<file path="config.mk">
export PLATFORM = asap7
export DESIGN_NAME = sdrd_deser
export DESIGN_NICKNAME = d
export VERILOG_FILES = /design/src/rtl/sdrd_deser.sv
export SDC_FILE = /design/constraint.sdc
export NUM_CORES = 1
export LEC_CHECK = 0
export BUFFER_PORTS_ARGS = -buffer_cell BUFx2_ASAP7_75t_R
export CAP_MARGIN = 20
export CORE_MARGIN = 1.2
export CORE_UTILIZATION = 45
export CORNER = TC
export CTS_BUF_LIST = BUFx2_ASAP7_75t_R BUFx4_ASAP7_75t_R BUFx8_ASAP7_75t_R
export DETAILED_ROUTE_END_ITERATION = 10
export PLACE_DENSITY = 0.64
export SYNTH_ARGS = -nofsm -noshare
export SYNTH_HDL_FRONTEND = slang
export SYNTH_SLANG_ARGS = --single-unit
</file>
<file path="constraint.sdc">
# times in ps, capacitances in fF
create_clock -name clk -period 600 [get_ports clk]
set_input_delay 120 -clock clk [delete_from_list [all_inputs] [get_ports clk]]
set_output_delay 120 -clock clk [all_outputs]
set_load 10 [all_outputs]
</file>
<file path="src/rtl/sdrd_deser.sv">
// Serial-window read deserializer: collects SDRD bits on qualified reads into
// WIDTH-bit words and hands them to the host on a valid/ready handshake.
//
//   state | meaning
//   IDLE  | no partial word, bit_cnt = 0
//   SHIFT | partial word in progress, 1 <= bit_cnt <= WIDTH-1
module sdrd_deser #(
  parameter int WIDTH     = 8,
  parameter bit MSB_FIRST = 1'b1,
  parameter int TIMEOUT   = 64
) (
  input  logic                       clk,
  input  logic                       rst_n,
  input  logic                       SSER,
  input  logic                       BA13,
  input  logic                       BA12,
  input  logic                       BR_W,
  input  logic                       SDRD,
  input  logic                       out_ready,
  input  logic                       err_clr,
  output logic [WIDTH-1:0]           out_data,
  output logic                       out_valid,
  output logic                       ovr,
  output logic                       frm_err,
  output logic                       busy,
  output logic [$clog2(WIDTH+1)-1:0] bit_cnt
);

  localparam int CW = $clog2(WIDTH+1);
  localparam int IW = (TIMEOUT < 1) ? 1 : $clog2(TIMEOUT+1);
  localparam logic [CW-1:0] LAST_BIT = CW'(WIDTH-1);
  localparam logic [IW-1:0] IDLE_MAX = '1;
  localparam logic [IW-1:0] TO_VAL   = IW'(TIMEOUT);

  typedef enum logic {IDLE, SHIFT} state_t;

  state_t           state, state_nxt;
  logic [WIDTH-1:0] sreg, sreg_nxt, word;
  logic [IW-1:0]    idle_cnt, idle_nxt;
  logic [CW-1:0]    cnt_nxt;
  logic             sample, resync, complete, timeout;

  assign sample = ~SSER & ~BA13 & BA12 &  BR_W;
  assign resync = ~SSER & ~BA13 & BA12 & ~BR_W;

  // Shift direction decides where the first bit ends up after WIDTH shifts.
  assign word = MSB_FIRST ? {sreg[WIDTH-2:0], SDRD} : {SDRD, sreg[WIDTH-1:1]};

  always_ff @(posedge clk or negedge rst_n) begin
    if (!rst_n) begin
      state    <= IDLE;
      sreg     <= '0;
      idle_cnt <= '0;
      bit_cnt  <= '0;
      busy     <= 1'b0;
    end else begin
      state    <= state_nxt;
      sreg     <= sreg_nxt;
      idle_cnt <= idle_nxt;
      bit_cnt  <= cnt_nxt;
      busy     <= (cnt_nxt != '0);
    end
  end

  always_comb begin
    state_nxt = state;
    sreg_nxt  = sreg;
    idle_nxt  = idle_cnt;
    cnt_nxt   = bit_cnt;
    complete  = 1'b0;
    timeout   = 1'b0;
    if (resync) begin
      state_nxt = IDLE;
      sreg_nxt  = '0;
      idle_nxt  = '0;
      cnt_nxt   = '0;
    end else begin
      case (state)
        IDLE: begin
          if (sample) begin
            state_nxt = SHIFT;
            sreg_nxt  = word;
            idle_nxt  = '0;
            cnt_nxt   = CW'(1);
          end
        end
        SHIFT: begin
          if (sample) begin
            idle_nxt = '0;
            if (bit_cnt == LAST_BIT) begin
              complete  = 1'b1;
              state_nxt = IDLE;
              sreg_nxt  = '0;
              cnt_nxt   = '0;
            end else begin
              sreg_nxt = word;
              cnt_nxt  = bit_cnt + 1'b1;
            end
          end else begin
            if (idle_cnt != IDLE_MAX) idle_nxt = idle_cnt + 1'b1;
            if ((TIMEOUT != 0) && (idle_nxt == TO_VAL)) begin
              timeout   = 1'b1;
              state_nxt = IDLE;
              sreg_nxt  = '0;
              idle_nxt  = '0;
              cnt_nxt   = '0;
            end
          end
        end
        default: begin
          state_nxt = IDLE;
          sreg_nxt  = '0;
          idle_nxt  = '0;
          cnt_nxt   = '0;
        end
      endcase
    end
  end

  logic ovr_set;
  assign ovr_set = complete & out_valid & ~out_ready;

  always_ff @(posedge clk or negedge rst_n) begin
    if (!rst_n) begin
      out_data  <= '0;
      out_valid <= 1'b0;
      ovr       <= 1'b0;
      frm_err   <= 1'b0;
    end else begin
      // A completing word may replace one being consumed this same cycle.
      if (complete && (!out_valid || out_ready)) begin
        out_data  <= word;
        out_valid <= 1'b1;
      end else if (out_valid && out_ready) begin
        out_valid <= 1'b0;
      end
      if (ovr_set)      ovr <= 1'b1;
      else if (err_clr) ovr <= 1'b0;
      if (timeout)      frm_err <= 1'b1;
      else if (err_clr) frm_err <= 1'b0;
    end
  end

endmodule

</file>
==> results of run 1 <==
state kept, by name (all words and copies together) (netlist names):
register / count
sreg: 7
idle_cnt: 7
out_valid: 1
state: 1
bit_cnt: 4
busy: 1
ovr: 1
out_data: 8
frm_err: 1
stage by stage:
stage	instances	hold slack, ps	setup WS (ps)	util, %	power (mW)
after global placement	241	56.99	212.1	55.50	0.08953
after detailed placement	241	57.81	206.9	55.50	0.09018
after CTS	248	56.36	261.3	56.79	0.1235
final	248	56.11	259.2	56.79	0.1226
after floorplan	171	54.71	287.2	-	0.08388
after global routing	248	57.88	252.4	56.79	0.1278
power by group through the flow:
stage	registers [mW]	logic [mW]	clock network (mW)
after floorplan	0.0605	0.0234	0
after global placement	0.0620	0.0275	0
after detailed placement	0.0623	0.0278	0
after CTS	0.0608	0.0280	0.0347
after global routing	0.0614	0.0293	0.0371
final	0.0608	0.0279	0.0339
layer usage:
metal | track usage, % | wire length [um] | part of all wire, %
M2 | 10.41 | 130 | 38
M3 | 11.18 | 170 | 50
M4 | 2.098 | 22 | 6.5
M5 | 2.523 | 17 | 5.0
M6 | 0 | 0 | 0
M7 | 0 | 0 | 0
cell usage after synthesis:
cell type	instances
DFFASRHQNx1	31
INVx1	29
NAND2x1	13
OA21x2	9
OAI22x1	9
AND3x1	7
NOR2x1	6
OR3x1	5
AND2x2	3
OAI21x1	3
OR2x2	3
OR4x1	3
OR5x1	3
AND5x1	2
AOI21x1	2
BUFx2	2
XOR2x2	2
AO21x2	1
AOI221x1	1
BUFx3	1
BUFx4f	1
NAND2x2	1
NOR3x1	1
OA211x2	1
OR4x2	1
TIEHIx1	1
layout make-up:
cell class                      instances  area, um^2
Tap cell                               50       1.458
Sequential cell                        31       11.75
Timing Repair Buffer                   24       1.750
Clock inverter                          1     0.05832
Multi-Input combinational cell         76       8.106
Fill cell                             255       20.00
Clock buffer                            6      0.5395
Inverter                               29       1.268
Tie cell                               31       1.356
worst max-delay path by stage:
stage                     startpoint           to  cells after the start
final                           BA13  out_data[6]                      6
after global routing            BA13  out_data[6]                      6
after CTS                       BA13  out_data[5]                      6
after detailed placement        BA13  out_data[5]                      6
after global placement          BA13  out_data[6]                      6
after floorplan                 BA13  out_data[5]                      7
cell families after synthesis:
logic type | share of synthesized area, %
other | 0.2033
AO/OA/AOI/OAI | 15.04
buffers and inverters | 7.520
AND/OR/NAND/NOR | 21.14
flip-flops | 54.61
XOR/XNOR | 1.491
==> results.sh, run 1 <==
export IMPL_rsz0062_at_grt="false"
export IMPL_seqPwrFrac_pct=49.6
export IMPL_finalHoldViolCount=0
export IMPL_routed_wl_um=341
export IMPL_ir_worst_vdd_mv=0.7985
export IMPL_final_cell_mix="31 x DFFASRHQNx1, 31 x TIEHIx1, 29 x INVx1, 29 x BUFx2, 13 x NAND2x1"
export IMPL_critical_path_arrival_ps=372
export IMPL_gp_congestion=0.4899
export IMPL_clock_latency_ps=50
export IMPL_clockBufferDepth=2
export IMPL_finalSetupViolCount=0
export IMPL_cts_buffers=5
export IMPL_switching_share_pct=36.37
export IMPL_tns_ps=0
export IMPL_clockPowerShare_pct=27.6
export IMPL_r2r_cells=5
export IMPL_wire_per_inst_um=1.375
export IMPL_dieArea_um2=86.77
export IMPL_p_per_area_nw_per_um2=4663
export IMPL_max_freq_ghz=2.935
export IMPL_vias=1360
export IMPL_stdcell_area_um2=26.29
export IMPL_min_from="frm_err"
export IMPL_initial_core_util_pct=46.49
export IMPL_comb_power_share_pct=22.8
export IMPL_grt_overflow=0
export IMPL_firstDrtPassIters=2
export IMPL_synth_top_area_cell="DFFASRHQNx1"
export IMPL_slowest_delay_ps=108
export IMPL_diodes=0
export IMPL_core_um2=46.29
export IMPL_postSynthAreaPerCell_um2=0.1526
export IMPL_crit_path_end_kind="flip-flop"
export IMPL_min_to="frm_err"
export IMPL_post_route_period_util_pct=56.79
export IMPL_grt_max_degree=32
export IMPL_critPathRequiredTime_ps=632
export IMPL_critPathLaunchType="input port"
export IMPL_slew_violations=0
export IMPL_hold_buffers=0
export IMPL_ant_nets=0
export IMPL_ys_ff_latch=31
export IMPL_grt_pass1_wl_um=592
export IMPL_cts_sinks=31
export IMPL_viasPerCell=5.484
export IMPL_whs_path_depth=1
export IMPL_synth_area_um2=21.52
export IMPL_status="finished, final reports clean"
export IMPL_drive_above_1_share_pct=26.26
export IMPL_io_pins=25
export IMPL_ys_seq_area_share_pct=54.61
export IMPL_relSlewSlack_pct=58.59
export IMPL_setup_worst_path_class="in -> reg"
export IMPL_drc=0
export IMPL_syn_to_final_growth_pct=22.15
export IMPL_grt_pass1_vias=1333
export IMPL_leakagePower_nw=17.72
export IMPL_max_cap_violations=0
export IMPL_cellInternalPower_uw=77.98
export IMPL_tritoncts="built"
export IMPL_cts_root_buf="BUFx2"
export IMPL_ys_types=26
export IMPL_crit_buf_inv=1
export IMPL_r2r_end="out_data[6]"
export IMPL_r2r_start="bit_cnt[0]"
export IMPL_reg2reg_slack_ps=281
export IMPL_rows=25
export IMPL_track_usage_pct=5.363
export IMPL_clk_transition_reported_paths_ps=29
export IMPL_drt_iter0_markers=20
export IMPL_period_minus_slack_ps=340.8
export IMPL_nNetsFinal=207
export IMPL_clock_skew_ps=3.537
export IMPL_portBuffers=24
export IMPL_place_detailed_hpwl_um=260.5
export IMPL_critPathMostFrequentCell="NAND2x1"
export IMPL_ys_warn_count=1
export IMPL_fp_dieH_um=9.315
export IMPL_synth_top_area_share_pct=54.61
export IMPL_cts_resized=0
export IMPL_crit_fanout=16
export IMPL_dpl_cell_area_um2=25.69
export IMPL_ys_top_cells_by_area="DFFASRHQNx1 55%, OAI22x1 6.1%, INVx1 5.9%"
export IMPL_cts_setup_buffers=0
export IMPL_ctsHtreeMaxLevel=2
export IMPL_power_switching_uw=44.59
export IMPL_cp_slowest_cell="OR5x1"
export IMPL_worstMarginPinSlew_ps=132.5
export IMPL_hp_class="reg -> reg"
export IMPL_path_cells="BUFx2, NOR2x1, NAND2x1, OR5x1, NAND2x1, OA21x2"
export IMPL_syn_instance_count=141
export IMPL_cpLargestDelayFamily="simple AND/OR/NAND/NOR gates"
export IMPL_die_w_um=9.315
Note: power is estimated with default switching activity, not from simulation.
==> inputs of run 2 (changes only) <==
--- a/config.mk
+++ b/config.mk
@@ -5,6 +5,7 @@
 export SDC_FILE = /design/constraint.sdc
 export NUM_CORES = 1
 export LEC_CHECK = 0
+export ABC_AREA = 1
 export BUFFER_PORTS_ARGS = -buffer_cell BUFx2_ASAP7_75t_R
 export CAP_MARGIN = 20
 export CORE_MARGIN = 1.2
@@ -12,7 +13,7 @@
 export CORNER = TC
 export CTS_BUF_LIST = BUFx2_ASAP7_75t_R BUFx4_ASAP7_75t_R BUFx8_ASAP7_75t_R
 export DETAILED_ROUTE_END_ITERATION = 10
-export PLACE_DENSITY = 0.64
+export PLACE_DENSITY = 0.63
 export SYNTH_ARGS = -nofsm -noshare
 export SYNTH_HDL_FRONTEND = slang
 export SYNTH_SLANG_ARGS = --single-unit
==> constraint.sdc (replaced) <==
# times in ps, capacitances in fF
create_clock -name clk -period 330 [get_ports clk]
set_input_delay 66 -clock clk [delete_from_list [all_inputs] [get_ports clk]]
set_output_delay 66 -clock clk [all_outputs]
set_load 10 [all_outputs]
==> results.sh, run 2 <==
export IMPL_synth_top_area_share_pct=44.02
export IMPL_relSlewSlack_pct=57.85
export IMPL_synth_top_area_cell="DFFASRHQNx1"
export IMPL_viasPerCell=5.389
export IMPL_pre_cts_ws_ps=43.91
export IMPL_io_pins=25
export IMPL_portBuffers=24
export IMPL_ys_flop_type="DFFASRHQNx1"
export IMPL_dpl_cell_area_um2=31.08
export IMPL_firstDrtPassIters=2
export IMPL_wire_per_inst_um=1.290
export IMPL_grt_pass1_wl_um=699
export IMPL_gp_congestion=0.5088
export IMPL_setup_worst_path_class="reg -> reg"
export IMPL_route_m3_wl_um=193
export IMPL_nNetsFinal=257
export IMPL_synth_area_um2=26.70
export IMPL_place_detailed_hpwl_um=311.6
export IMPL_leakagePower_nw=22.44
export IMPL_cts_sinks=31
export IMPL_hp_class="in -> async"
export IMPL_cts_root_buf="BUFx2"
export IMPL_largest_reg_flops=8
export IMPL_clockPowerShare_pct=29.4
export IMPL_period_minus_slack_ps=276.5
export IMPL_grt_pass1_vias=1607
export IMPL_syn_to_final_growth_pct=19.39
export IMPL_clk_transition_reported_paths_ps=30
export IMPL_ys_top_cells_by_area="DFFASRHQNx1 44%, NAND2x2 10%, NAND2x1 6.9%"
export IMPL_r2r_cells=6
export IMPL_initial_core_util_pct=48.10
export IMPL_drc=0
export IMPL_clock_latency_ps=50
export IMPL_worst_slack_ps=53.50
export IMPL_rows=27
export IMPL_max_freq_ghz=3.617
export IMPL_final_common_cell="INVx1"
export IMPL_ys_ff_latch=31
export IMPL_synth_commonest_cells="39 x INVx1, 31 x DFFASRHQNx1, 21 x NAND2x1"
export IMPL_vias=1633
export IMPL_rsz0062_at_grt="false"
export IMPL_diodes=0
export IMPL_die_w_um=10.10
export IMPL_dieArea_um2=102.1
export IMPL_seqPwrFrac_pct=39.4
export IMPL_stdcell_area_um2=31.87
export IMPL_track_usage_pct=5.352
export IMPL_final_cell_mix="39 x INVx1, 31 x DFFASRHQNx1, 31 x TIEHIx1, 30 x BUFx2, 21 x NAND2x1"
export IMPL_report_power_total_uw=258.1
export IMPL_drive_above_1_share_pct=29.32
export IMPL_synth_most_common_cell="INVx1"
export IMPL_post_route_period_util_pct=83.79
export IMPL_postSynthAreaPerCell_um2=0.1420
export IMPL_worstMarginPinSlew_ps=134.9
export IMPL_reg_top3="out_data x8, idle_cnt x7, sreg x7"
export IMPL_core_um2=55.51
export IMPL_regMostFlops="out_data"
export IMPL_fp_dieH_um=10.10
export IMPL_clockBufferDepth=2
export IMPL_critPathLaunchType="flip-flop"
export IMPL_cts_setup_buffers=0
export IMPL_status="finished, final reports clean"
export IMPL_routed_wl_um=391
export IMPL_power_switching_uw=103.7
export IMPL_finalSetupViolCount=0
export IMPL_slew_violations=0
export IMPL_grt_max_degree=32
export IMPL_grt_overflow=0
export IMPL_finalHoldViolCount=0
export IMPL_async_reset_ff_share_pct=100.0
export IMPL_max_cap_violations=0
export IMPL_cts_resized=0
export IMPL_hold_buffers=0
export IMPL_comb_power_share_pct=31.2
export IMPL_switching_share_pct=40.18
export IMPL_crit_fanout=9
export IMPL_drt_iter0_markers=27
export IMPL_ys_seq_area_share_pct=44.02
export IMPL_ir_worst_vdd_mv=1.928
export IMPL_tns_ps=0
export IMPL_cts_buffers=5
export IMPL_crit_path_end_kind="flip-flop"
export IMPL_postLayoutCoreUtil_pct=57.42
export IMPL_ys_types=30
export IMPL_wl_m2_um=141
export IMPL_syn_instance_count=188
export IMPL_critical_path_arrival_ps=322
export IMPL_clock_skew_ps=4.408
export IMPL_critPathRequiredTime_ps=376
export IMPL_tritoncts="built"
export IMPL_ant_nets=0
export IMPL_ys_warn_count=1
export IMPL_ctsHtreeMaxLevel=2
export IMPL_wl_m4_um=40
export IMPL_p_per_area_nw_per_um2=8098
export IMPL_cellInternalPower_uw=154.4
## run 2: changes by cell type after synthesis, sizes merged, moves of 3 or more
cell,previous run,this run
OAI22,9,2
AOI21,2,6
OAI21,3,14
NOR2,6,15
OR3,5,8
NAND2,14,40
OR4,4,0
AND3,7,2
OA21,9,2
INV,29,44
OR5,3,0
## run 2: layout make-up
| class | instances | area [um^2] |
|---|---|---|
| Inverter | 44 | 2.100 |
| Fill cell | 322 | 23.63 |
| Clock buffer | 8 | 0.7873 |
| Sequential cell | 31 | 11.75 |
| Tap cell | 54 | 1.575 |
| Multi-Input combinational cell | 108 | 12.29 |
| Timing Repair Buffer | 27 | 2.012 |
| Tie cell | 31 | 1.356 |
## run 2: kinds of logic (layout without fill, tap and decap cells)
family,after synthesis,after routing,share of synthesized area [%]
AO/OA/AOI/OAI,31,31,13.49
AND/OR/NAND/NOR,77,77,32.55
flip-flops,31,31,44.02
other,1,31,0.1638
buffers and inverters,48,79,9.776
## run 2: final timing paths
path                        startpoint     endpoint  slack [ps]
min in group clk                  SDRD      sreg[0]          38
max in group asynchronous        rst_n   bit_cnt[0]         265
hold reg to reg            idle_cnt[6]  idle_cnt[6]          59
setup / recovery            bit_cnt[0]  out_data[7]          54
hold / removal                   rst_n  out_data[2]          34
setup reg to reg            bit_cnt[0]  out_data[7]          54
## run 2: worst max-delay path: stages, from the launching register on
cell	delay (ps)
DFFASRHQNx1	79
NOR2x1	26
AND4x2	50
NAND2x2	22
OR2x2	57
NAND2x2	25
NAND2x2	10
## run 2: per-layer routing
metal  global-route usage [%]  share of wire [%]
M6                          0                  0
M3                      10.53                 49
M4                      2.702                 10
M7                          0                  0
M2                      11.05                 36
M5                      1.925                3.8
## run 2: stage by stage
step	hold WS [ps]	instances
final	33.58	303
after CTS	34.86	303
after floorplan	44.84	218
after global routing	34.25	303
after detailed placement	60.18	295
after global placement	60.06	295
## run 2: power by group through the flow
stage          clock [mW]  sequential (mW)  combinational, mW
2_1_floorplan           0            0.102             0.0716
3_5_place_dp            0            0.104             0.0807
5_1_grt            0.0809            0.103             0.0855
6_report           0.0759            0.102             0.0805
3_3_place_gp            0            0.104             0.0808
4_1_cts            0.0770            0.102             0.0809
==> inputs of run 3 (changes only) <==
--- a/config.mk
+++ b/config.mk
@@ -5,7 +5,7 @@
 export SDC_FILE = /design/constraint.sdc
 export NUM_CORES = 1
 export LEC_CHECK = 0
-export ABC_AREA = 1
+export ABC_AREA = 0
 export BUFFER_PORTS_ARGS = -buffer_cell BUFx2_ASAP7_75t_R
 export CAP_MARGIN = 20
 export CORE_MARGIN = 1.2
@@ -13,7 +13,7 @@
 export CORNER = TC
 export CTS_BUF_LIST = BUFx2_ASAP7_75t_R BUFx4_ASAP7_75t_R BUFx8_ASAP7_75t_R
 export DETAILED_ROUTE_END_ITERATION = 10
-export PLACE_DENSITY = 0.63
+export PLACE_DENSITY = 0.64
 export SYNTH_ARGS = -nofsm -noshare
 export SYNTH_HDL_FRONTEND = slang
 export SYNTH_SLANG_ARGS = --single-unit
==> constraint.sdc (replaced) <==
# times in ps, capacitances in fF
create_clock -name clk -period 270 [get_ports clk]
set_input_delay 54 -clock clk [delete_from_list [all_inputs] [get_ports clk]]
set_output_delay 54 -clock clk [all_outputs]
set_load 10 [all_outputs]
==> results.sh, run 3 (synthesis results as in run 1) <==
export IMPL_ant_nets=0
export IMPL_whs_path_depth=2
export IMPL_reg2reg_slack_ps=2
export IMPL_fp_dieH_um=9.315
export IMPL_core_um2=46.29
export IMPL_tritoncts="built"
export IMPL_track_usage_pct=5.636
export IMPL_holdWs_ps=11.94
export IMPL_cts_buffers=5
export IMPL_critical_path_arrival_ps=301
export IMPL_tns_ps=0
export IMPL_setup_worst_path_class="reg -> reg"
export IMPL_portBuffers=24
export IMPL_hold_buffers=0
export IMPL_diodes=0
export IMPL_cts_root_buf="BUFx2"
export IMPL_place_detailed_hpwl_um=269.4
export IMPL_cts_sinks=31
export IMPL_ir_worst_vdd_mv=1.984
export IMPL_firstDrtPassIters=2
export IMPL_grt_pass1_vias=1414
export IMPL_clock_skew_ps=4.225
export IMPL_max_cap_violations=0
export IMPL_min_to="frm_err"
export IMPL_r2r_cells=6
export IMPL_syn_to_final_growth_pct=27.24
export IMPL_slew_violations=0
export IMPL_dieArea_um2=86.77
export IMPL_relSlewSlack_pct=58.67
export IMPL_gp_congestion=0.4810
export IMPL_status="finished, final reports clean"
export IMPL_path_cells="OR3x1, OR2x2, OR5x1, BUFx6f, NAND2x1, OA21x2"
export IMPL_clockBufferDepth=2
export IMPL_io_pins=25
export IMPL_leakagePower_nw=19.66
export IMPL_post_route_period_util_pct=99.21
export IMPL_cts_setup_buffers=0
export IMPL_crit_path_end_kind="flip-flop"
export IMPL_rows=25
export IMPL_ctsHtreeMaxLevel=2
export IMPL_drc=0
export IMPL_clk_transition_reported_paths_ps=28
export IMPL_rsz0062_at_grt="true"
export IMPL_worstMarginPinSlew_ps=132.3
export IMPL_hp_class="in -> reg"
export IMPL_wire_per_inst_um=1.368
export IMPL_critPathLaunchType="flip-flop"
export IMPL_crit_fanout=16
export IMPL_routed_wl_um=357
export IMPL_regMostFlops="out_data"
export IMPL_cp_slowest_cell="DFFASRHQNx1"
export IMPL_grt_pass1_wl_um=632
export IMPL_largest_reg_flops=8
export IMPL_critPathRequiredTime_ps=303
export IMPL_finalHoldViolCount=0
export IMPL_multiInputGateArea_um2=8.106
export IMPL_final_cell_mix="31 x DFFASRHQNx1, 31 x TIEHIx1, 31 x BUFx2, 28 x INVx1, 13 x NAND2x1"
export IMPL_startpoint="bit_cnt[1]"
export IMPL_reg_top3="out_data x8, idle_cnt x7, sreg x7"
export IMPL_finalSetupViolCount=0
export IMPL_drive_above_1_share_pct=31.28
export IMPL_fillCellCount=266
export IMPL_grt_overflow=0
export IMPL_cts_resized=0
export IMPL_regArea_um2=11.75
export IMPL_r2r_end="out_data[6]"
export IMPL_period_minus_slack_ps=267.9
export IMPL_die_w_um=9.315
export IMPL_max_freq_ghz=3.733
export IMPL_drt_iter0_markers=23
export IMPL_min_from="err_clr"
export IMPL_clock_latency_ps=50
export IMPL_r2r_start="bit_cnt[1]"
export IMPL_slowest_delay_ps=69
export IMPL_p_per_area_nw_per_um2=10410
export IMPL_grt_max_degree=32
export IMPL_vias=1442
export IMPL_viasPerCell=5.525
export IMPL_initial_core_util_pct=46.49
export IMPL_nNetsFinal=219
-- run 3: cell types whose count changed in the layout (fill, tap and decap cells not counted), moves of 6 or more --
cell     change
OAI21x1     -11
OA21x2       +7
BUFx3        +8
OAI22x1      +7
NAND2x1      -8
NOR2x1       -6
NAND2x2     -18
INVx1       -11
-- run 3: routing by layer --
layer,global-route usage (%),routed length [um]
M2,10.94,131
M3,11.79,186
M4,2.471,23
M5,2.329,15
M6,0,0
M7,0,0
-- run 3: power breakdown --
group	internal, mW	switching (mW)	total [mW]
registers	0.116	0.0114	0.128
logic	0.0385	0.0481	0.0866
clock network	0.0269	0.0437	0.0706
total	0.182	0.103	0.285
-- run 3: critical path, delay by kind of cell, from the launching register on --
family | cells | cell delay, ps
AO/OA/AOI/OAI | 1 | 23
flip-flops | 1 | 69
AND/OR/NAND/NOR | 4 | 129
buffers and inverters | 1 | 28
-- run 3: area by class of cell --
type                       count  share of cell area (%)
clock buffer                   7                   1.864
clock inverter                 1                  0.2130
inverter                      29                   4.686
multi-input combinational     76                   29.61
sequential                    31                   42.92
tap                           50                   5.325
tie                           31                   4.952
timing repair buffer          36                   10.44
-- run 3: stage by stage --
| step | cells | util (%) | setup WS (ps) | cell area [um^2] | power (mW) |
|---|---|---|---|---|---|
| after floorplan | 171 | - | -11.10 | 23.05 | 0.1864 |
| after global placement | 251 | 57.54 | 9.867 | 26.64 | 0.2127 |
| after detailed placement | 251 | 57.54 | 7.742 | 26.64 | 0.2139 |
| after CTS | 259 | 58.77 | 1.906 | 27.21 | 0.2835 |
| after global routing | 261 | 59.15 | -6.249 | 27.38 | 0.2960 |
| final | 261 | 59.15 | 2.138 | 27.38 | 0.2851 |
-- run 3: worst max path at each step --
stage / cells past startpoint / end
final: 6 / out_data[6]
after global routing: 6 / out_data[6]
after CTS: 6 / out_data[6]
after detailed placement: 6 / out_data[6]
after global placement: 6 / out_data[6]
after floorplan: 7 / out_data[5]
